## src/rtl/cambus_photon_tx.sv

```systemverilog
// Camera-bus serial transmitter: 7-bit pixel slots carrying sync plus two 7-bit data lanes.
// Define CAMBUS_PHOTON_TX_PATTERN_EN to build the internal counting test-pattern source.
module cambus_photon_tx #(
  parameter int CLK_DIV    = 2,
  parameter int H_ACTIVE   = 640,
  parameter int H_BLANK    = 32,
  parameter int V_ACTIVE   = 480,
  parameter int V_BLANK    = 20,
  parameter int VSYNC_LINE = 2,
  parameter int VSYNC_LEN  = 4
) (
  input  logic        clk,
  input  logic        rst,
  input  logic        en,
  input  logic        pat_en,
  input  logic [13:0] src_pixel,
  input  logic        src_valid,
  output logic        src_ready,
  output logic        cam_DATA_CLK,
  output logic        cam_DATA_SYNC,
  output logic        cam_DATA1_OUT,
  output logic        cam_DATA2_OUT,
  output logic        frame_start,
  output logic        underrun
);

  localparam int H_TOTAL = H_ACTIVE + H_BLANK;
  localparam int V_TOTAL = V_ACTIVE + V_BLANK;
  localparam int SLOT_W  = (H_TOTAL > 1) ? $clog2(H_TOTAL) : 1;
  localparam int LINE_W  = (V_TOTAL > 1) ? $clog2(V_TOTAL) : 1;
  localparam int DIV_W   = (CLK_DIV > 1) ? $clog2(CLK_DIV) : 1;

  localparam logic [DIV_W-1:0]  DIV_LAST  = DIV_W'(CLK_DIV - 1);
  localparam logic [SLOT_W-1:0] SLOT_LAST = SLOT_W'(H_TOTAL - 1);
  localparam logic [LINE_W-1:0] LINE_LAST = LINE_W'(V_TOTAL - 1);
  localparam logic [31:0]       H_ACT_U   = H_ACTIVE;
  localparam logic [31:0]       V_ACT_U   = V_ACTIVE;
  localparam logic [31:0]       VS_LINE_U = V_ACTIVE + VSYNC_LINE;
  localparam logic [31:0]       VS_LEN_U  = VSYNC_LEN;

  typedef enum logic {IDLE, RUN} state_t;

  state_t            state, state_nxt;
  logic [DIV_W-1:0]  div_cnt;
  logic              dclk;
  logic [2:0]        bit_cnt;
  logic [SLOT_W-1:0] slot_cnt;
  logic [LINE_W-1:0] line_cnt;
  logic              rise, slot_start, slot_end, at_origin;
  logic              sending, hs, vs;
  logic              take, miss, use_pat;
  logic [13:0]       pat_pix, pix_new, pix_q, cur_pix;
  logic              sync_nxt, d1_nxt, d2_nxt;

  // Sync word b1..b7 = 1,1,VS,0,HS,0,0 so 0,1,1 only ever appears across a slot boundary.
  function automatic logic sync_of(input logic [2:0] b, input logic v, input logic h);
    logic r;
    r = 1'b0;
    case (b)
      3'd1, 3'd2: r = 1'b1;
      3'd3:       r = v;
      3'd5:       r = h;
      default:    r = 1'b0;
    endcase
    return r;
  endfunction

  // Lanes go out MSB first: b1 carries bit 6, b7 carries bit 0.
  function automatic logic lane_bit(input logic [6:0] v, input logic [2:0] b);
    logic r;
    r = 1'b0;
    case (b)
      3'd1:    r = v[6];
      3'd2:    r = v[5];
      3'd3:    r = v[4];
      3'd4:    r = v[3];
      3'd5:    r = v[2];
      3'd6:    r = v[1];
      3'd7:    r = v[0];
      default: r = 1'b0;
    endcase
    return r;
  endfunction

  // Bus clock divider, free-running out of reset
  always_ff @(posedge clk) begin
    if (rst) begin
      div_cnt <= '0;
      dclk    <= 1'b0;
    end else if (div_cnt == DIV_LAST) begin
      div_cnt <= '0;
      dclk    <= ~dclk;
    end else begin
      div_cnt <= div_cnt + DIV_W'(1);
    end
  end

  assign cam_DATA_CLK = dclk;
  assign rise         = (div_cnt == DIV_LAST) && !dclk;
  assign slot_start   = rise && (bit_cnt == 3'd1);
  assign slot_end     = rise && (bit_cnt == 3'd7);
  assign at_origin    = (slot_cnt == '0) && (line_cnt == '0);
  assign hs = (32'(slot_cnt) < H_ACT_U) && (32'(line_cnt) < V_ACT_U);
  assign vs = (32'(line_cnt) == VS_LINE_U) && (32'(slot_cnt) < VS_LEN_U);

  // Bit phase and slot/line position of the slot currently on the wire
  always_ff @(posedge clk) begin
    if (rst) begin
      bit_cnt  <= 3'd1;
      slot_cnt <= '0;
      line_cnt <= '0;
    end else if (rise) begin
      bit_cnt <= (bit_cnt == 3'd7) ? 3'd1 : bit_cnt + 3'd1;
      if (slot_end) begin
        if (state != RUN) begin
          slot_cnt <= '0;
          line_cnt <= '0;
        end else if (slot_cnt == SLOT_LAST) begin
          slot_cnt <= '0;
          line_cnt <= (line_cnt == LINE_LAST) ? '0 : line_cnt + LINE_W'(1);
        end else begin
          slot_cnt <= slot_cnt + SLOT_W'(1);
        end
      end
    end
  end

  always_ff @(posedge clk) begin
    if (rst) state <= IDLE;
    else     state <= state_nxt;
  end

  // en only matters at the frame origin, so a frame is never cut short
  always_comb begin
    state_nxt = state;
    if (slot_start && at_origin) state_nxt = en ? RUN : IDLE;
  end

  assign sending = (state_nxt == RUN);

`ifdef CAMBUS_PHOTON_TX_PATTERN_EN
  logic [13:0] pat_cnt;

  assign use_pat = pat_en;
  assign pat_pix = at_origin ? 14'd0 : pat_cnt;

  always_ff @(posedge clk) begin
    if (rst)                            pat_cnt <= '0;
    else if (slot_start && sending && hs) pat_cnt <= pat_pix + 14'd1;
  end
`else
  logic unused_pat_en;

  assign unused_pat_en = pat_en;
  assign use_pat       = 1'b0;
  assign pat_pix       = '0;
`endif

  // Pixel fetch happens on the b1 rising edge of an active slot only
  always_comb begin
    take    = 1'b0;
    miss    = 1'b0;
    pix_new = '0;
    if (slot_start && sending && hs) begin
      if (use_pat) begin
        pix_new = pat_pix;
      end else if (src_valid) begin
        take    = 1'b1;
        pix_new = src_pixel;
      end else begin
        miss    = 1'b1;
      end
    end
  end

  always_ff @(posedge clk) begin
    if (slot_start) pix_q <= pix_new;
  end

  assign cur_pix = slot_start ? pix_new : pix_q;

  always_comb begin
    sync_nxt = 1'b0;
    d1_nxt   = 1'b0;
    d2_nxt   = 1'b0;
    if (sending) begin
      sync_nxt = sync_of(bit_cnt, vs, hs);
      d1_nxt   = lane_bit(cur_pix[6:0], bit_cnt);
      d2_nxt   = lane_bit(cur_pix[13:7], bit_cnt);
    end
  end

  // Serial lines update only with the bus-clock rising edge
  always_ff @(posedge clk) begin
    if (rst) begin
      cam_DATA_SYNC <= 1'b0;
      cam_DATA1_OUT <= 1'b0;
      cam_DATA2_OUT <= 1'b0;
      src_ready     <= 1'b0;
      frame_start   <= 1'b0;
      underrun      <= 1'b0;
    end else begin
      src_ready   <= take;
      frame_start <= slot_start && at_origin && sending;
      if (miss) underrun <= 1'b1;
      if (rise) begin
        cam_DATA_SYNC <= sync_nxt;
        cam_DATA1_OUT <= d1_nxt;
        cam_DATA2_OUT <= d2_nxt;
      end
    end
  end

endmodule

```

## config.mk

```make
export PLATFORM = asap7
export DESIGN_NAME = cambus_photon_tx
export DESIGN_NICKNAME = d
export VERILOG_FILES = /design/src/rtl/cambus_photon_tx.sv
export SDC_FILE = /design/constraint.sdc
export NUM_CORES = 1
export LEC_CHECK = 0
export BUFFER_PORTS_ARGS = -buffer_cell BUFx2_ASAP7_75t_R
export CELL_PAD_IN_SITES_DETAIL_PLACEMENT = 2
export CELL_PAD_IN_SITES_GLOBAL_PLACEMENT = 2
export CORE_AREA = 1 1 11.5 8.6
export CORNER = BC
export DETAILED_ROUTE_END_ITERATION = 10
export DIE_AREA = 0 0 12.5 9.6
export PLACE_DENSITY = 0.83
export RECOVER_POWER = 25
export REMOVE_ABC_BUFFERS = 1
export SYNTH_ARGS = -nofsm -noshare
export SYNTH_HDL_FRONTEND = slang
export SYNTH_SLANG_ARGS = --single-unit
```

## constraint.sdc

```tcl
# times in ps, capacitances in fF
create_clock -name clk -period 516 [get_ports clk]
set_input_delay 103.2 -clock clk [delete_from_list [all_inputs] [get_ports clk]]
set_output_delay 103.2 -clock clk [all_outputs]
set_load 3 [all_outputs]
```

Word level (Yosys, flattened, before mapping):

Cells that the tools add are included.

* $add $sub $neg: 4
* bitwise gates (word level): 2
* magnitude comparators: 3
* mux-type cells: 20
* reduce and logical (&&, ||, !) cells: 18
* equality and inequality tests: 11

Operators with widths (number)
* two-way mux 14 bit: 3
* two-way mux 9 bit: 3
* two-way mux 10 bit: 2
* equality test 9 bit, second input constant: 2
* one-hot mux 1 bit (7 select lines): 2
* equality test 3 bit, second input constant: 4
* adder 10 x 1 -> 10 bit, second input constant: 1
* equality test 10 bit, second input constant: 1
* logical AND 1 bit: 10
* zero test 10 bit: 1
* less-than comparator 10 bit, second input constant: 1
* less-than comparator 10 x 3 -> 1 bit, second input constant: 1
* adder 9 x 1 -> 9 bit, second input constant: 1
* zero test 9 bit: 1
* less-than comparator 9 bit, second input constant: 1
* two-way mux 1 bit: 8
* equality test 3 x 2 -> 1 bit, second input constant: 2
* OR reduction 2 bit: 3
* adder 3 x 1 -> 3 bit, second input constant: 1
* equality test 3 x 1 -> 1 bit, second input constant: 1
* two-way mux 3 bit: 1
* one-hot mux 1 bit (3 select lines): 1
* AND reduction 3 bit: 1
* != test 2 x 1 -> 1 bit, second input constant: 1
* other kinds (4): 5

* word-level logic and storage cells: 71
* output and inout bits: 7
* register bits: 45
* input port bits: 19

Depth between registers and ports, before layout:

Gate-level depths: netlist of the first run.

* depth after elaboration: 11
* mapped depth: 8
* mapped depth without buffers: 6

Worst setup path before layout of the first run:

OpenSTA, ideal clock, no wires.

* path kind: register to register
* start point: register bit_cnt[1]
* end point: register slot_cnt[9]
* slack: 274.0 ps
* clock period less this slack: 242.0 ps
* arrival time: 227.1 ps
* buffers on the path: 1
* required time: 501.1 ps
* library setup time: 14.9 ps
* stages on the path, launching flop included: 8
* path through: DFFHQNx1 -> BUFx6f -> OR3x1 -> OR4x2 -> OR3x2 -> OR5x1 -> XOR2x2 -> AND2x4

* cells in the longest elaborated chain, start to end: 3

RTL lines
* start, declared: RTL line 46 `logic [2:0] bit_cnt;`
* start signal, assigned: RTL line 113 `bit_cnt <= (bit_cnt == 3'd7) ? 3'd1 : bit_cnt + 3'd1;`
* equality test 3 bit: RTL line 101 `assign slot_end = rise && (bit_cnt == 3'd7);`
* logical AND 1 bit: RTL line 101
* AND reduction 2 bit (no line)
* end signal, assigned: RTL line 122 `slot_cnt <= slot_cnt + SLOT_W'(1);`
* end, declared: RTL line 47 `logic [SLOT_W-1:0] slot_cnt;`

No other way between the ends.
A chain may end at the register's enable or synchronous reset.

Worst setup path in the final report of the first run:

* start point: register bit_cnt[0]
* end point: register cam_DATA1_OUT

* cells in the longest elaborated chain, start to end: 10
* elaborated cells on any way between the ends: 16
* those cells by class: eq/ne (7); mux (5); reduce/logical (4)

RTL lines
* equality test 3 x 1 -> 1 bit: RTL line 72, 100
* logical AND 1 bit: RTL line 100 `assign slot_start = rise && (bit_cnt == 3'd1);`
* logical AND 1 bit: RTL line 136 `if (slot_start && at_origin) state_nxt = en ? RUN : IDLE;`
* two-way mux 1 bit: RTL line 136
* logical AND 1 bit (2 in series): RTL line 164 `if (slot_start && sending && hs) begin`
* two-way mux 14 bit: RTL line 164
* two-way mux 14 bit
* one-hot mux 1 bit (7 select lines): RTL line 72 `case (b)`
* two-way mux 1 bit (*): RTL line 186 `if (sending) begin`
* end signal, assigned: RTL line 208 `cam_DATA1_OUT <= d1_nxt;`
* end, declared: RTL line 21 `output logic cam_DATA1_OUT,`

Every way passes the cells marked *; elsewhere a longest branch is shown, timed or not.

==> results of run 1 <==
[area by class of cell]
| class | instances | share of cell area, % |
|---|---|---|
| multi-input combinational | 163 | 48.1 |
| clock buffer | 8 | 2.38 |
| sequential | 45 | 37.6 |
| inverter | 18 | 2.30 |
| tap | 54 | 4.52 |
| timing repair buffer | 24 | 5.02 |
[state kept, by name (all words and copies together), names as in the netlist]
register and cells:
cam_DATA1_OUT 1, line_cnt 9, bit_cnt 3, cam_DATA_CLK 1, pix_q 14, frame_start 1, cam_DATA_SYNC 1, slot_cnt 10
cam_DATA2_OUT 1, state 1, div_cnt 1, src_ready 1, underrun 1
[cells in the mapped netlist (5+ instances only)]
master     n  area (µm²)
NAND2x1   12        1.05
OR4x1     11        1.12
XOR2x2     7        1.12
OA21x2     9       0.919
OR3x1     14        1.22
AOI21x1    5       0.583
AND2x2    13        1.14
INVx1     17       0.744
BUFx2      8       0.583
AND4x1     5       0.510
DFFHQNx1  45        13.1
AND3x1    12        1.05
OR5x1      5       0.583
NOR2x1    17        1.49
AO21x1    22        1.92
OAI21x1   10        1.17
[layer usage]
| metal | up-vias | routed length [µm] | share of wire [%] |
|---|---|---|---|
| M5 | 0 | 18 | 2.9 |
| M4 | 15 | 45 | 7.2 |
| M1 | 877 | - | - |
| M2 | 1208 | 298 | 48 |
| M3 | 70 | 265 | 42 |
| M6 | 0 | 0 | 0 |
| M7 | - | 0 | 0 |
[worst reg2reg max path: cells and delay by family (launching register included)]
kind	cells	stage delay, ps
and+or+nand+nor	3	149
DFF	1	65
buffers and inverters	1	28
AOI/OAI and AO/OA	2	50
[cells in the final DEF, fill, tap and decap left out, types with 3 or more instances in the layout]
master / n
DFFHQNx1: 45
BUFx2: 29
AO21x1: 22
INVx1: 17
NOR2x1: 17
OR3x1: 14
AND2x2: 13
AND3x1: 12
OR4x1: 12
NAND2x1: 12
OAI21x1: 10
OA21x2: 9
XOR2x2: 7
AND4x1: 5
OR5x1: 5
AOI21x1: 5
OA211x2: 4
AND5x1: 3
[per-stage QoR]
step / instance area (µm²) / hold WS (ps) / total power [mW]
global route: 34.9 / 38.7 / 0.277
CTS: 34.9 / 36.5 / 0.271
detailed placement: 34.0 / 35.2 / 0.195
floorplan: 30.7 / 33.8 / 0.186
finish: 34.9 / 36.8 / 0.270
global placement: 34.0 / 34.3 / 0.195
[worst max-delay path by stage]
stage,endpoint,slack [ps],cells after the start
final,cam_DATA1_OUT,214,6
after floorplan,cam_DATA1_OUT,251,6
after CTS,cam_DATA1_OUT,214,6
after global placement,cam_DATA1_OUT,223,6
after global routing,cam_DATA1_OUT,202,6
after detailed placement,cam_DATA1_OUT,218,6
[kinds of logic (layout without fill, tap and decap cells)]
logic type	count (synthesis)	count (layout)
compound gates	55	55
xor+xnor	8	8
buf+inv	29	50
flops	45	45
simple gates	100	100
[power by group through the flow]
| stage | sequential [mW] | combinational (mW) | clock (mW) |
|---|---|---|---|
| 4_1_cts | 0.151 | 0.0397 | 0.0808 |
| 3_5_place_dp | 0.156 | 0.0396 | 0 |
| 3_3_place_gp | 0.156 | 0.0391 | 0 |
| 6_report | 0.151 | 0.0395 | 0.0802 |
| 2_1_floorplan | 0.155 | 0.0315 | 0 |
| 5_1_grt | 0.151 | 0.0416 | 0.0844 |
==> metrics.md, run 1 <==
| Metric | Value |
|---|---|
| DP Cell Count | `304` |
| Endpoints failing setup | `0` |
| FF-to-FF End | `cam_DATA1_OUT` |
| Pleak | `21.6 nW` |
| Sequential power share | `55.7%` |
| Ys Warns | `1` |
| Hold Path Class | `reg -> reg` |
| Asr flop ratio synth | `0%` |
| Synthesized-area fraction occupied by adder cells | `0%` |
| Clock Path Buffers | `2` |
| Number of port buffers | `24` |
| Synth Cell Area | `31.7 µm²` |
| Minimum clock period | `302 ps` |
| Final worst slack | `214 ps` |
| M2 Usage GRT | `17.0%` |
| CP Launch Type | `register` |
| Clock skew | `4.03 ps` |
| Nets@finish | `276` |
| First-pass DRT Iterations | `3` |
| Xor-xnor portion of the synthesized cell area | `4.05%` |
| Worst VDD drop | `1.85 mV` |
| Clock Tree Root | `BUFx2` |
| Critical path class | `reg -> reg` |
| Logic gate share of total power | `14.6%` |
| Critical R2R Launch | `bit_cnt[0]` |
| Post-synthesis sequential area ratio | `41.4%` |
| Hold Buf Count CTS | `0` |
| Peak Freq | `3320 MHz` |
| Pint | `198 µW` |
| WL/cell | `2.01 µm` |
| Cell Rows | `27` |
| Main combinational cell family by area after synthesis | `simple AND/OR/NAND/NOR gates` |
| Clock share of power | `29.7%` |
| GR M4 Demand/Resource | `2.01%` |
| Final setup TNS | `0 ps` |
| Max stage delay on crit path | `87 ps` |
| CP arrival | `332 ps` |
| Post-DRT Antenna Nets | `0` |
| Antenna diode count | `0` |
| Worst Tran Pin Value | `143 ps` |
| Vias | `2170` |
| Netlist cell types | `31` |
| Net Sw Frac | `26.6%` |
| Clock sink count | `45` |
| Maximum Capacitance Violations | `0` |
| Outcome | `completed` |
| Detail Placement HPWL | `477 µm` |
| Critical path buffer and inverter count | `1` |
| # Post-CTS Setup Buffers | `0` |
| Die Y | `9.60 µm` |
| Floorplan die width | `12.5 µm` |
| Slowest cell on the critical path | `AND5x1` |
| CTS tree | `done` |
| Setup crit end kind | `register` |
| Inserted Clock Buffers | `5` |
| Final number of hold-violating endpoints | `0` |
| Total track usage | `6.71%` |
| Max H-tree Level | `2` |
| Initial detailed-routing violation count | `44` |
| R2r setup slk | `214 ps` |
| Finished Layout Cells | `312` |
| Max-slew headroom | `55.2%` |
| # IOs | `26` |
| Sequential Area | `13.1 µm²` |
| First-pass GRT wire length | `1.01 mm` |
| Fill cell count | `514` |
| Vias in the first global route | `2183` |
| Critical path fanouts, max | `18` |
| RSZ-0062 raised after global routing | `no` |
| Fraction of layout cells with a size suffix above 1 | `28.7%` |
| Area grow syn2layout | `10.0%` |
| Dpl ws | `218 ps` |
| Main synth FF type | `DFFHQNx1` |
| CP Launch Point | `bit_cnt[0]` |
| Die area | `120 µm²` |
| Compound-gate portion of the synthesized area | `18.9%` |
| Final core utilization | `45.9%` |
| GR Util M3 | `11.9%` |
| Post-synthesis simple-gate area fraction | `30.1%` |
| Pin count of the biggest net entering global routing | `19` |
| Avg Inst Size Synth | `0.134 µm²` |
| Clock latency on the worst-skew pair | `41 ps` |
| Crit share post-route | `58.5%` |
| Reg2reg path depth | `6` |
| Worst Path Required | `546 ps` |
| WHS Endpoint | `pix_q[13]` |
| CORE AREA | `76.0 µm²` |
| Gate Count Post-Synth | `237` |
| Power Dens Cells | `7760 nW/µm²` |
| GRT overflow | `0` |
| Routability cong. | `0.536` |
| Final slew viol count | `0` |
| Multi-input gate area | `16.8 µm²` |
| CP cell instances | `INVx2, AND5x1, AND4x1, OA211x2, NAND2x1, AOI221x1` |
| Post-CTS sizing | `0` |
| Busiest grt layer | `M2` |
| CP delay by family, top | `simple AND/OR/NAND/NOR gates` |
| Initial Util | `41.7%` |
| DR DRC count | `0` |
| Worst hold path startpoint | `pix_q[13]` |
| DRT Wirelength | `627 µm` |
| Synth Register Bits | `45` |
| Net switching power | `72.0 µW` |
| Worst hold stages | `1` |
| Clk slew on worst S/H paths | `32 ps` |
| Vias per cell | `6.96` |
(Power assumes the default switching activity.)
==> run 2, diff against run 1 <==
--- a/config.mk
+++ b/config.mk
@@ -8,11 +8,11 @@
 export BUFFER_PORTS_ARGS = -buffer_cell BUFx2_ASAP7_75t_R
 export CELL_PAD_IN_SITES_DETAIL_PLACEMENT = 2
 export CELL_PAD_IN_SITES_GLOBAL_PLACEMENT = 2
-export CORE_AREA = 1 1 11.5 8.6
+export CORE_AREA = 1 1 12.5 9.3
 export CORNER = BC
 export DETAILED_ROUTE_END_ITERATION = 10
-export DIE_AREA = 0 0 12.5 9.6
-export PLACE_DENSITY = 0.83
+export DIE_AREA = 0 0 13.5 10.3
+export PLACE_DENSITY = 0.74
 export RECOVER_POWER = 25
 export REMOVE_ABC_BUFFERS = 1
 export SYNTH_ARGS = -nofsm -noshare
==> constraint.sdc (replaced) <==
# times in ps, capacitances in fF
create_clock -name clk -period 270 [get_ports clk]
set_input_delay 54 -clock clk [delete_from_list [all_inputs] [get_ports clk]]
set_output_delay 54 -clock clk [all_outputs]
set_load 3 [all_outputs]
==> run 2 against run 1 <==
Against the previous run:
- design area grew 2.7%
- first-iteration DRC count fell by 9.1%
- sequential share of layout area shrank 0.98 points
- clock skew fell by 1.1 ps
- core utilization down 7.3 points
- worst setup slack got worse by 180 ps
- critical path type unchanged
- critical endpoint is now slot_cnt[9]
- largest cell class unchanged
- largest power group unchanged
- highest routed layer unchanged
==> metrics.md, run 2 (same netlist as run 1, synthesis figures left out) <==
| Metric | Value |
|---|---|
| Outcome | `completed` |
| Die Y | `10.3 µm (+7.3%)` |
| First-pass GRT wire length | `1.04 mm (+2.6%)` |
| Setup crit end kind | `register` |
| Post-CTS sizing | `0 (unchanged)` |
| Max H-tree Level | `2 (unchanged)` |
| Most common cell after layout, fill and taps aside | `DFFHQNx1` |
| Commonest cells after routing, fill and taps aside | `45 x DFFHQNx1, 24 x BUFx2, 22 x AO21x1` |
| M3 WL | `278 µm (+4.9%)` |
| M4 WL post-DR | `38 µm (-16%)` |
| Critical path class | `reg -> reg` |
| Fill cell count | `548 (+6.6%)` |
| Critical R2R Launch | `slot_cnt[1]` |
| Number of port buffers | `24 (unchanged)` |
| Worst Tran Pin Value | `47.8 ps (-95.5 ps)` |
| CP arrival | `274 ps (-57 ps)` |
| Final number of hold-violating endpoints | `0 (unchanged)` |
| Pin count of the biggest net entering global routing | `15 (-4)` |
| Detail Placement HPWL | `485 µm (+1.8%)` |
| Cell Rows | `30 (+11%)` |
| Clock sink count | `45 (unchanged)` |
| Worst hold path startpoint | `src_pixel[8]` |
| Clock skew | `2.89 ps (-1.14 ps)` |
| WHS Endpoint | `pix_q[8]` |
| Area grow syn2layout | `13.0%` |
| Initial detailed-routing violation count | `40 (-9.1%)` |
| Peak Freq | `4210 MHz (+27%)` |
| Final slew viol count | `0 (unchanged)` |
| Antenna diode count | `0 (unchanged)` |
| DR DRC count | `0 (unchanged)` |
| Clk slew on worst S/H paths | `20 ps (-11 ps)` |
| Minimum clock period | `237 ps (-64.4 ps)` |
| Power Dens Cells | `15100 nW/µm² (+95%)` |
| Post-DRT Antenna Nets | `0 (unchanged)` |
| Hold Path Class | `in -> reg` |
| RSZ-0062 raised after global routing | `no` |
| Crit share post-route | `87.9% (+29 points)` |
| Routability cong. | `0.548 (+2.4%)` |
| Floorplan die width | `13.5 µm (+8.0%)` |
| First-pass DRT Iterations | `3 (unchanged)` |
| Vias in the first global route | `2163 (-0.92%)` |
| WL/cell | `2.03 µm (+0.90%)` |
| Reg2reg path depth | `6 (unchanged)` |
| R2r setup slk | `33 ps (-182 ps)` |
| Worst Path Required | `307 ps (-239 ps)` |
| Endpoints failing setup | `0 (unchanged)` |
| # Post-CTS Setup Buffers | `0 (unchanged)` |
| Worst VDD drop | `3.35 mV (+81%)` |
| Initial Util | `34.2% (-7.5 points)` |
| Clock latency on the worst-skew pair | `43 ps (+2 ps)` |
| FF-to-FF End | `slot_cnt[9]` |
| CP Launch Type | `register` |
| Final setup TNS | `0 ps (unchanged)` |
| CORE AREA | `92.7 µm² (+22%)` |
| Die area | `139 µm² (+16%)` |
| CP cell instances | `OR3x1, OR4x1, OR3x2, OR5x1, XOR2x2, AND2x4` |
| DRT Wirelength | `659 µm (+5.1%)` |
| Biggest regs | `pix_q x14, slot_cnt x10, line_cnt x9` |
| Worst hold stages | `2 (+1)` |
| Total track usage | `5.97% (-0.74 points)` |
| Hold_ws | `21.9 ps (-14.9 ps)` |
| Nets@finish | `283 (+2.5%)` |
| Pleak | `22.7 nW (+4.8%)` |
| Inserted Clock Buffers | `5 (unchanged)` |
| CTS tree | `done` |
| Largest register FFs | `14 (unchanged)` |
| Max stage delay on crit path | `50 ps (-37 ps)` |
| Clock Tree Root | `BUFx4` |
| Wire length on M2 | `322 µm (+8.1%)` |
| Slowest cell on the critical path | `DFFHQNx1` |
| Maximum Capacitance Violations | `0 (unchanged)` |
| # IOs | `26 (unchanged)` |
| Fraction of layout cells with a size suffix above 1 | `30.6% (+1.9 points)` |
| Max-slew headroom | `85.1% (+30 points)` |
| Vias per cell | `6.90 (-0.81%)` |
| Vias | `2242 (+3.3%)` |
| Reg with most FFs | `pix_q` |
| Critical path fanouts, max | `6 (-12)` |
| GRT overflow | `0 (unchanged)` |
| Clock Path Buffers | `2 (unchanged)` |
| Hold Buf Count CTS | `0 (unchanged)` |
## run 2: worst max-delay path by stage
stage | startpoint | to | cells past startpoint
floorplan | bit_cnt[0] | cam_DATA1_OUT | 6
global placement | slot_cnt[1] | slot_cnt[9] | 6
detailed placement | slot_cnt[1] | line_cnt[3] | 6
CTS | slot_cnt[1] | slot_cnt[9] | 6
global route | slot_cnt[1] | line_cnt[3] | 6
finish | slot_cnt[1] | slot_cnt[9] | 6
## run 2: worst max-delay path: cells and delay by family, from the launching register on
| family | cells | cell delay, ps |
|---|---|---|
| flops | 1 | 50 |
| simple gates | 5 | 153 |
| xor+xnor | 1 | 27 |
## run 2: area by class of cell
class                      count  area [µm²]  area share (%)
multi-input combinational    163        16.8            46.9
sequential                    45        13.1            36.7
timing repair buffer          31        2.36            6.60
tap                           60        1.75            4.89
clock buffer                   8       0.977            2.73
inverter                      18       0.802            2.24
## run 2: per-stage QoR
stage / total power [mW] / cells / area (µm²) / util (%) / setup slack (ps)
final: 0.540 / 325 / 35.8 / 38.6 / 32.7
after detailed placement: 0.377 / 317 / 34.8 / 37.6 / 32.5
after global routing: 0.554 / 325 / 35.8 / 38.6 / 26.9
after global placement: 0.376 / 317 / 34.8 / 37.6 / 33.7
after floorplan: 0.356 / 226 / 30.7 / - / 5.33
after CTS: 0.543 / 325 / 35.8 / 38.6 / 35.9
## run 2: metal layers
metal  GRT usage (%)  up-vias  part of all wire (%)
M1                 -      891                     -
M2              15.8     1257                    49
M3              9.63       77                    42
M4              2.06       17                   5.8
M5              2.03        0                   3.0
M6                 0        0                     0
M7                 0        -                     0
## run 2: power by group
| part | total, mW | switching, mW | leakage, nW | internal [mW] |
|---|---|---|---|---|
| Sequential | 0.284 | 0.0101 | 7.36 | 0.273 |
| Clock | 0.174 | 0.0863 | 0.783 | 0.0873 |
| Combinational | 0.0833 | 0.0436 | 14.5 | 0.0396 |
| Total | 0.540 | 0.140 | 22.7 | 0.400 |
